<file path="src/rtl/seg7_result_decoder.sv">
// Decodes a two-digit active-low 7-segment display word into {err, carry, sum}
// and buffers the results in a small FIFO with valid/ready handshakes on both sides.
module seg7_result_decoder #(
  parameter int DEPTH = 4
) (
  input  logic                     clk,
  input  logic                     reset_n,
  input  logic                     in_valid,
  input  logic [13:0]              in_seg,
  output logic                     in_ready,
  output logic                     out_valid,
  input  logic                     out_ready,
  output logic [3:0]               out_sum,
  output logic                     out_carry,
  output logic                     out_err,
  output logic [7:0]               err_cnt,
  output logic [$clog2(DEPTH):0]   level
);

  localparam int AW = $clog2(DEPTH);
  localparam logic [AW:0] FULL = (AW+1)'(DEPTH);

  logic [5:0]    mem [DEPTH];
  logic [AW-1:0] wr_ptr;
  logic [AW-1:0] rd_ptr;
  logic          run;
  logic [3:0]    dec_sum;
  logic          dec_carry;
  logic          dec_err;
  logic          push;
  logic          pop;

  always_comb begin
    dec_sum   = 4'h0;
    dec_carry = 1'b0;
    dec_err   = 1'b0;
    case (in_seg[6:0])
      7'h40: dec_sum = 4'h0;
      7'h79: dec_sum = 4'h1;
      7'h24: dec_sum = 4'h2;
      7'h30: dec_sum = 4'h3;
      7'h19: dec_sum = 4'h4;
      7'h12: dec_sum = 4'h5;
      7'h02: dec_sum = 4'h6;
      7'h78: dec_sum = 4'h7;
      7'h00: dec_sum = 4'h8;
      7'h10: dec_sum = 4'h9;
      7'h08: dec_sum = 4'hA;
      7'h03: dec_sum = 4'hB;
      7'h46: dec_sum = 4'hC;
      7'h21: dec_sum = 4'hD;
      7'h06: dec_sum = 4'hE;
      7'h0E: dec_sum = 4'hF;
      default: begin
        dec_sum = 4'h0;
        dec_err = 1'b1;
      end
    endcase
    case (in_seg[13:7])
      7'h40: dec_carry = 1'b0;
      7'h79: dec_carry = 1'b1;
      default: dec_err = 1'b1;
    endcase
  end

  // run holds in_ready low through reset and for the edge that follows release
  assign in_ready  = run && (level != FULL);
  assign out_valid = (level != '0);
  assign push      = in_valid && in_ready;
  assign pop       = out_valid && out_ready;

  assign {out_err, out_carry, out_sum} = out_valid ? mem[rd_ptr] : 6'h00;

  always_ff @(posedge clk or negedge reset_n) begin
    if (!reset_n) begin
      run     <= 1'b0;
      wr_ptr  <= '0;
      rd_ptr  <= '0;
      level   <= '0;
      err_cnt <= 8'h00;
    end else begin
      run <= 1'b1;
      if (push) wr_ptr <= wr_ptr + AW'(1);
      if (pop)  rd_ptr <= rd_ptr + AW'(1);
      case ({push, pop})
        2'b10:   level <= level + (AW+1)'(1);
        2'b01:   level <= level - (AW+1)'(1);
        default: level <= level;
      endcase
      if (push && dec_err && (err_cnt != 8'hFF)) err_cnt <= err_cnt + 8'h01;
    end
  end

  // Storage needs no reset: entries are only visible while level covers them
  always_ff @(posedge clk) begin
    if (push) mem[wr_ptr] <= {dec_err, dec_carry, dec_sum};
  end

endmodule

</file>
<file path="config.mk">
export PLATFORM = asap7
export DESIGN_NAME = seg7_result_decoder
export DESIGN_NICKNAME = d
export VERILOG_FILES = /design/src/rtl/seg7_result_decoder.sv
export SDC_FILE = /design/constraint.sdc
export NUM_CORES = 1
export LEC_CHECK = 0
export ABC_AREA = 1
export BUFFER_PORTS_ARGS = -buffer_cell BUFx2_ASAP7_75t_R
export CAP_MARGIN = 10
export CORE_MARGIN = 1.2
export CORE_UTILIZATION = 40
export CORNER = BC
export DETAILED_ROUTE_END_ITERATION = 7
export PLACE_DENSITY_LB_ADDON = 0.3
export SETUP_SLACK_MARGIN = 5.0
export SYNTH_ARGS = -nofsm -noshare
export SYNTH_HDL_FRONTEND = slang
export SYNTH_SLANG_ARGS = --single-unit
</file>
<file path="constraint.sdc">
# times in ps, capacitances in fF
create_clock -name clk -period 230 [get_ports clk]
set_clock_uncertainty 5 [all_clocks]
set_input_delay 0 -clock clk [delete_from_list [all_inputs] [get_ports clk]]
set_output_delay 0 -clock clk [all_outputs]
set_load 0.5 [all_outputs]
</file>
==> results.sh, run 1 <==
export IMPL_clkTransAtPathRegs_ps=27
export IMPL_synthTopCellsByArea="DFFHQNx1, DFFASRHQNx1, NOR2x1"
export IMPL_maxCapViolations=0
export IMPL_ys_ff_latch=40
export IMPL_fill_cells=540
export IMPL_synth_area_per_cell_um2=0.124
export IMPL_fin_area_um2=47.0
export IMPL_fin_crit_ps=216
export IMPL_vias=2771
export IMPL_syn_area_um2=40.6
export IMPL_grt_max_degree=17
export IMPL_yosysSeqAreaShare_pct=32.2
export IMPL_cpPeakStageDelay_ps=54
export IMPL_cts_buffers=5
export IMPL_drc=0
export IMPL_drtIter0Drc=62
export IMPL_grtUsageTotal_pct=5.86
export IMPL_wire_per_inst_um=1.49
export IMPL_ys_types=23
export IMPL_slowest_stage="DFFASRHQNx1"
export IMPL_critPathRequiredTime_ps=255
export IMPL_io_pins=37
export IMPL_vias_per_cell=5.96
export IMPL_ys_top_cells_by_count="NOR2x1, AO21x1, NAND2x1"
export IMPL_start_kind="register"
export IMPL_path_cells="NOR2x1, AND3x1, NAND2x1, NOR2x1, NAND2x1, OAI21x1, OAI21x1, NAND2x2"
export IMPL_fmax_mhz=4630
export IMPL_coreArea_um2=97.1
export IMPL_place_congestion=0.572
export IMPL_placed_area_um2=45.7
export IMPL_cts_tree="done"
export IMPL_timing_final_setup_violations=0
export IMPL_yosys_area_top_type="DFFHQNx1"
export IMPL_ctsHtreeMaxLevel=2
export IMPL_cts_repair_resized=0
export IMPL_hpwl_um=556
export IMPL_rsz0062_at_grt="false"
export IMPL_die_x_um=12.5
export IMPL_synth_ff_type="DFFHQNx1"
export IMPL_grt_pass1_wl_mm=1.19
export IMPL_tns_ps=0
export IMPL_seq_area_um2=13.1
export IMPL_synth_top_area_share_pct=17.2
export IMPL_relSlewSlack_pct=78.3
export IMPL_cellLeakagePower_uw=0.0264
export IMPL_clock_latency_ps=39
export IMPL_final_nets=410
export IMPL_grt_ovfl_total=0
export IMPL_path_max_fanout=7
export IMPL_clk_path_buf_depth=2
export IMPL_clkSinkCount=40
export IMPL_worstMarginPinSlew_ps=69.3
export IMPL_hold_viol=0
export IMPL_period_share_pct=93.9
export IMPL_multiInputGateArea_um2=24.3
export IMPL_antenna_cells=0
export IMPL_grt_pass1_vias=2657
export IMPL_worstHoldPathType="input port to async pin"
export IMPL_ir_drop_uv=10200
export IMPL_drt_total_wl_um=694
export IMPL_syn_inst=326
export IMPL_die_height_um=12.5
export IMPL_ys_warn_count=1
export IMPL_fin_ws_ps=14.1
export IMPL_antenna_violating_nets_post_route=0
export IMPL_worstSetupPathType="register to register"
export IMPL_pre_cts_slack_ps=16.5
export IMPL_io_buffers=36
export IMPL_start_util_pct=41.8
export IMPL_num_rows=36
export IMPL_synth_most_common_cell="NOR2x1"
export IMPL_die_area_um2=156
export IMPL_slew_violations=0
export IMPL_outcome="finished, final reports clean"
export IMPL_arrival_ps=240
export IMPL_power_density_mw_per_mm2=29800
export IMPL_ys_async_sr_fraction_pct=40.0
export IMPL_firstDrtPassIters=4
export IMPL_root_buffer="BUFx2"
export IMPL_critPathCaptureType="register"
export IMPL_area_delta_synth_final_pct=15.8
export IMPL_drive_gt1_share_pct=29.0
-- registers in the layout (all words and copies together), names as in the netlist --
register,count
mem,24
err_cnt,8
level,3
rd_ptr,2
wr_ptr,2
run,1
-- critical path: cells and delay by family (launching register included) --
kind / cells / cell delay [ps]
compound gates: 2 / 49
simple gates: 6 / 94
flops: 1 / 53
-- metrics by stage --
stage | total power (µW) | utilization (%) | instances | hold WS, ps
after floorplan | 1120 | - | 342 | -21.9
final | 1400 | 48.4 | 465 | 2.87
after global placement | 1260 | 47.0 | 448 | 1.72
after CTS | 1410 | 48.4 | 465 | 1.63
after detailed placement | 1270 | 47.0 | 448 | 1.95
after global routing | 1460 | 48.4 | 465 | 3.12
-- path summary, 6_finish.rpt --
path / endpoint / cells past startpoint / slack [ps] / start
setup / recovery: err_cnt[1] / 8 / 14 / err_cnt[1]
hold / removal: err_cnt[3] / 5 / 3 / reset_n
setup reg to reg: err_cnt[1] / 8 / 14 / err_cnt[1]
hold reg to reg: err_cnt[7] / 1 / 37 / err_cnt[7]
max in group asynchronous: rd_ptr[1] / 5 / 201 / reset_n
min in group clk: wr_ptr[0] / 4 / 6 / in_valid
-- kinds of logic after synthesis --
kind of cell | after synthesis | synth area share (%)
AND/OR/NAND/NOR | 138 | 34.3
other | 1 | 0.108
AO/OA/AOI/OAI | 84 | 20.8
flip-flops | 40 | 32.2
buffers and inverters | 51 | 7.83
XOR/XNOR | 12 | 4.74
-- area by class of cell --
| cell class | count | share of cell area (%) |
|---|---|---|
| clock buffers | 8 | 1.43 |
| inverters | 39 | 4.19 |
| multi-input cells | 234 | 51.7 |
| flip-flops and latches | 40 | 27.8 |
| well taps | 72 | 4.47 |
| tie cells | 17 | 1.58 |
| repair buffers | 55 | 8.84 |
-- power by group --
group / switching [µW] / leakage, µW / internal, µW / total, µW
Sequential: 90.0 / 0.00561 / 458 / 548
Clock: 83.9 / 0.000446 / 58.1 / 142
Combinational: 336 / 0.0204 / 374 / 710
Total: 510 / 0.0264 / 889 / 1400
-- timing repair --
| item | 4_1_cts | 5_1_grt |
|---|---|---|
| hold endpoints to repair | 22 | 0 |
| hold buffers | 9 | 0 |
| setup buffers | 0 | 0 |
-- cells in the final DEF, fill, tap and decap left out --
cell type	Yosys	routed
AND4x1	3	3
DFFHQNx1	24	24
XOR2x2	12	12
DFFASRHQNx1	16	16
BUFx3	3	10
NOR2x2	8	8
AND2x2	9	9
NAND3x1	9	9
BUFx2	5	51
TIEHIx1	1	17
BUFx5	0	1
INVx1	25	25
NAND2x2	8	8
NOR2x1	50	50
AO22x1	1	1
BUFx4f	0	1
INVx3	4	4
OAI21x1	21	21
AND3x1	10	10
NOR3x1	3	3
AOI21x1	15	15
INVx2	10	10
AO21x1	47	47
NAND2x1	38	38
-- per-layer routing --
metal  GRT usage [%]  wire (µm)  up-vias
M1                 -          -     1153
M3              11.3        340       85
M2              13.8        288     1504
M5              1.88         26        0
M4              1.56         39       29
M7                 0          0        -
M6                 0          0        0
(Power assumes the default switching activity.)
==> run 2: changes to the inputs <==
--- a/constraint.sdc
+++ b/constraint.sdc
@@ -4,3 +4,3 @@
 set_input_delay 0 -clock clk [delete_from_list [all_inputs] [get_ports clk]]
 set_output_delay 0 -clock clk [all_outputs]
-set_load 0.5 [all_outputs]
+set_load 10 [all_outputs]
==> run 2 against run 1 <==
  * Clock-buffer cell count fell by 2
  * Highest routed layer unchanged
  * Wire length rose by 1.3%
  * Via count fell by 2.1%
  * Largest cell class unchanged
==> results.sh, run 2 (same netlist as run 1, synthesis figures left out) <==
export IMPL_power_switching_uw=757
export IMPL_grt_pass1_wl_mm=1.23
export IMPL_vias=2714
export IMPL_post_route_util_pct=49.2
export IMPL_cellLeakagePower_uw=0.0272
export IMPL_top_regs="mem: 24 flops, err_cnt: 8 flops, level: 3 flops"
export IMPL_critPathRequiredTime_ps=255
export IMPL_grt_ovfl_total=0
export IMPL_final_cell_mix="BUFx2, NOR2x1, AO21x1, NAND2x1"
export IMPL_die_area_um2=156
export IMPL_regMostFlops="mem"
export IMPL_ir_drop_uv=15500
export IMPL_clkTransAtPathRegs_ps=30
export IMPL_worstHoldPathType="input port to register"
export IMPL_io_pins=37
export IMPL_root_buffer="BUFx2"
export IMPL_dp_cells=451
export IMPL_io_buffers=36
export IMPL_final_common_cell="BUFx2"
export IMPL_grt_pass1_vias=2809
export IMPL_period_share_pct=92.2
export IMPL_grt_max_degree=17
export IMPL_hpwl_um=574
export IMPL_final_nets=417
export IMPL_die_x_um=12.5
export IMPL_stdcell_count=472
export IMPL_firstDrtPassIters=4
export IMPL_relSlewSlack_pct=78.1
export IMPL_vias_per_cell=5.75
export IMPL_clock_latency_ps=40
export IMPL_p_seq_share_pct=32.4
export IMPL_die_height_um=12.5
export IMPL_num_rows=36
export IMPL_grtUsageTotal_pct=6.02
export IMPL_rsz0062_at_grt="false"
export IMPL_area_delta_synth_final_pct=17.7
export IMPL_clkSinkCount=40
export IMPL_power_internal_uw=911
export IMPL_wl_m2_um=281
export IMPL_power_density_mw_per_mm2=34900
export IMPL_drtIter0Drc=46
export IMPL_maxCapViolations=0
export IMPL_antenna_violating_nets_post_route=0
export IMPL_multiInputGateArea_um2=24.3
export IMPL_antenna_cells=0
export IMPL_clk_path_buf_depth=2
export IMPL_drive_gt1_share_pct=30.5
export IMPL_timing_final_setup_violations=0
export IMPL_m3_wirelength_um=345
export IMPL_slew_violations=0
export IMPL_drt_total_wl_um=703
export IMPL_clockPowerShare_pct=9.5
export IMPL_ctsHtreeMaxLevel=2
export IMPL_place_congestion=0.558
export IMPL_fmax_mhz=4710
export IMPL_arrival_ps=237
export IMPL_cts_buffers=5
export IMPL_combPwrFrac_pct=58.1
export IMPL_outcome="finished, final reports clean"
export IMPL_hold_viol=0
export IMPL_largest_reg_flops=24
export IMPL_worstSetupPathType="register to register"
export IMPL_coreArea_um2=97.1
export IMPL_start_util_pct=41.8
export IMPL_cts_tree="done"
export IMPL_cts_repair_resized=0
export IMPL_switching_share_pct=45.4
export IMPL_seq_area_um2=13.1
export IMPL_worstMarginPinSlew_ps=69.9
export IMPL_wire_per_inst_um=1.49
export IMPL_start_kind="register"
export IMPL_drc=0
export IMPL_critPathCaptureType="register"
export IMPL_path_max_fanout=4
export IMPL_tns_ps=0
export IMPL_fill_cells=524
export IMPL_wl_m4_um=40
export IMPL_fin_crit_ps=212
-- run 2: through the flow --
| stage | total power, µW | area [µm²] | hold WS (ps) | worst slack (ps) |
|---|---|---|---|---|
| 2_1_floorplan | 1360 | 41.3 | -21.9 | 7.34 |
| 3_3_place_gp | 1510 | 46.0 | 1.34 | 22.3 |
| 3_5_place_dp | 1520 | 46.0 | 1.57 | 19.5 |
| 4_1_cts | 1670 | 47.5 | 4.84 | 12.2 |
| 5_1_grt | 1730 | 47.8 | 5.21 | 7.03 |
| 6_report | 1670 | 47.8 | 5.00 | 17.8 |
-- run 2: metal layers --
metal,vias to the layer above,track usage (%),share of wire (%)
M2,1431,13.7,40
M4,28,1.43,5.7
M3,88,12.1,49
M7,-,0,0
M5,0,2.12,5.0
M6,0,0,0
M1,1167,-,-
-- run 2: area by class of cell --
cell class,instances,area share (%)
multi-input cells,234,50.9
flip-flops and latches,40,27.4
repair buffers,62,10.1
well taps,72,4.40
inverters,39,4.15
tie cells,17,1.56
clock buffers,6,1.25
clock inverters,2,0.366
-- run 2: path summary, 6_finish.rpt --
path	startpoint	endpoint	slack, ps	cells past startpoint
worst max-delay path	err_cnt[1]	err_cnt[3]	18	9
worst min-delay path	in_seg[10]	mem[1][4]	5	5
worst max register to register	err_cnt[1]	err_cnt[3]	18	9
worst min register to register	err_cnt[7]	err_cnt[7]	38	1
max in group asynchronous	reset_n	rd_ptr[1]	190	6
min in group asynchronous	reset_n	err_cnt[2]	14	6
-- run 2: timing repair --
action                     CTS  global route
hold buffers                10             0
hold endpoints to repair    22             0
setup buffers                0             3
setup endpoints to repair    0             1
-- run 2: critical path, stage by stage, from the launching register on --
cell and delay (ps):
DFFASRHQNx1 54, NOR2x1 19, AND3x1 25, NAND2x1 12, NOR2x1 14, NAND2x1 13, OAI21x1 17, BUFx3 20
OAI21x1 10, NAND2x2 11
-- run 2: power groups by stage --
| stage | Clock, µW | Combinational [µW] | Sequential [µW] |
|---|---|---|---|
| global route | 169 | 1010 | 550 |
| floorplan | 0 | 816 | 548 |
| finish | 158 | 969 | 541 |
| CTS | 161 | 972 | 542 |
| detailed placement | 0 | 968 | 552 |
| global placement | 0 | 961 | 550 |
==> run 3: changes to the inputs <==
--- a/config.mk
+++ b/config.mk
@@ -13,4 +13,5 @@
 export CORNER = BC
 export DETAILED_ROUTE_END_ITERATION = 7
+export HOLD_SLACK_MARGIN = 12.0
 export PLACE_DENSITY_LB_ADDON = 0.3
 export SETUP_SLACK_MARGIN = 5.0
==> constraint.sdc (replaced) <==
# times in ps, capacitances in fF
create_clock -name clk -period 230 [get_ports clk]
set_clock_uncertainty 5 [all_clocks]
set_input_delay 34.5 -clock clk [delete_from_list [all_inputs] [get_ports clk]]
set_output_delay 34.5 -clock clk [all_outputs]
set_load 10 [all_outputs]
==> run 3 against run 2 <==
  * Cell area fell by 0.21%
  * Critical endpoint is now out_sum[3]
  * First-iteration DRC count rose by 50%
  * Cell count fell by 0.85%
  * Clock-buffer cell count did not move
  * Sequential share of layout area rose by 0.059 points
==> results.sh, run 3 (same netlist as run 1, synthesis figures left out) <==
export IMPL_start_kind="register"
export IMPL_drtIter0Drc=69
export IMPL_fin_ws_ps=6.32
export IMPL_coreArea_um2=97.1
export IMPL_arrival_ps=184
export IMPL_io_buffers=36
export IMPL_critPathRequiredTime_ps=191
export IMPL_cpPeakStageDelay_ps=55
export IMPL_antenna_violating_nets_post_route=0
export IMPL_slowest_stage="DFFASRHQNx1"
export IMPL_post_route_util_pct=49.1
export IMPL_wire_per_inst_um=1.50
export IMPL_fin_crit_ps=224
export IMPL_rsz0062_at_grt="true"
export IMPL_seq_area_um2=13.1
export IMPL_grtUsageTotal_pct=5.90
export IMPL_area_delta_synth_final_pct=17.5
export IMPL_regMostFlops="mem"
export IMPL_hold_viol=0
export IMPL_antenna_cells=0
export IMPL_final_common_cell="NOR2x1"
export IMPL_cts_tree="done"
export IMPL_worstHoldPathType="input port to register"
export IMPL_path_cells="BUFx6f, AO21x1, AO21x1, AOI21x1, BUFx4f"
export IMPL_drive_gt1_share_pct=30.3
export IMPL_ir_drop_uv=14200
export IMPL_clkTransAtPathRegs_ps=29
export IMPL_fill_cells=531
export IMPL_multiInputGateArea_um2=24.3
export IMPL_io_pins=37
export IMPL_ctsHtreeMaxLevel=2
export IMPL_grt_ovfl_total=0
export IMPL_hpwl_um=589
export IMPL_place_congestion=0.537
export IMPL_grt_max_degree=17
export IMPL_final_nets=413
export IMPL_maxCapViolations=0
export IMPL_clkSinkCount=40
export IMPL_cpMostUsedCell="AO21x1"
export IMPL_root_buffer="BUFx2"
export IMPL_fmax_mhz=4470
export IMPL_critPathCaptureType="primary output"
export IMPL_top_regs="mem: 24 flops, err_cnt: 8 flops, level: 3 flops"
export IMPL_die_area_um2=156
export IMPL_grt_pass1_wl_mm=1.20
export IMPL_vias_per_cell=5.81
export IMPL_num_rows=36
export IMPL_grt_pass1_vias=2743
export IMPL_final_cell_mix="NOR2x1, AO21x1, NAND2x1, BUFx2, DFFHQNx1"
export IMPL_drt_total_wl_um=704
export IMPL_timing_final_setup_violations=0
export IMPL_worstMarginPinSlew_ps=66.7
export IMPL_worstSetupPathType="register to primary output"
export IMPL_clock_latency_ps=40
export IMPL_die_x_um=12.5
export IMPL_period_share_pct=97.3
export IMPL_firstDrtPassIters=3
export IMPL_drc=0
export IMPL_relSlewSlack_pct=79.2
export IMPL_power_density_mw_per_mm2=35700
export IMPL_start_util_pct=41.8
export IMPL_clk_path_buf_depth=2
export IMPL_cellLeakagePower_uw=0.0272
export IMPL_tns_ps=0
export IMPL_pre_cts_slack_ps=9.87
export IMPL_die_height_um=12.5
export IMPL_outcome="finished, final reports clean"
export IMPL_vias=2717
export IMPL_largest_reg_flops=24
export IMPL_slew_violations=0
export IMPL_cts_buffers=5
export IMPL_path_max_fanout=12
[run 3: changes by cell type in the layout (fill, tap and decap cells not counted), sizes merged]
cell	delta
BUF	-4
[run 3: final timing paths]
path                              end  cells after the start       start  slack (ps)
setup / recovery           out_sum[3]                      5   rd_ptr[1]           6
hold / removal              rd_ptr[0]                      3   out_ready          22
setup reg to reg           err_cnt[1]                      8  err_cnt[1]          15
hold reg to reg            err_cnt[7]                      1  err_cnt[7]          39
max in group asynchronous    level[2]                      4     reset_n         179
min in group asynchronous  err_cnt[3]                      4     reset_n          24
[run 3: report_power, final]
| group | leakage, µW | switching [µW] | internal, µW |
|---|---|---|---|
| clock | 0.000391 | 91.4 | 44.7 |
| combinational | 0.0212 | 596 | 428 |
| sequential | 0.00561 | 83.3 | 458 |
| total | 0.0272 | 771 | 931 |
[run 3: what timing repair did]
item	in CTS	in global routing
gates resized for setup	10	6
hold endpoints to repair	16	1
setup endpoints to repair	6	6
hold buffers	2	1
setup buffers	3	0
[run 3: layout make-up]
class,instances,area share (%)
timing repair buffer,58,10.1
tie,17,1.56
inverter,39,4.25
sequential,40,27.4
tap,72,4.41
clock inverter,2,0.306
clock buffer,6,0.979
multi-input combinational,234,51.0
[run 3: metrics by stage]
| step | hold slack [ps] | cells | total power [µW] | area, µm² |
|---|---|---|---|---|
| floorplan | 12.6 | 342 | 1360 | 41.3 |
| global placement | 36.3 | 454 | 1520 | 46.2 |
| detailed placement | 36.4 | 454 | 1520 | 46.2 |
| CTS | 12.2 | 467 | 1690 | 47.4 |
| global route | 19.7 | 468 | 1760 | 47.7 |
| finish | 21.7 | 468 | 1700 | 47.7 |
[run 3: critical path: cells and delay by family (launching register included)]
| kind | cells | cell delay [ps] |
|---|---|---|
| flops | 1 | 55 |
| compound gates | 3 | 44 |
| buf+inv | 2 | 43 |
[run 3: per-layer routing]
metal	share of wire, %	track usage (%)	wire (µm)
M2	41	13.2	288
M3	50	12.0	349
M4	4.8	1.36	34
M5	4.5	2.12	32
M6	0	0	0
M7	0	0	0
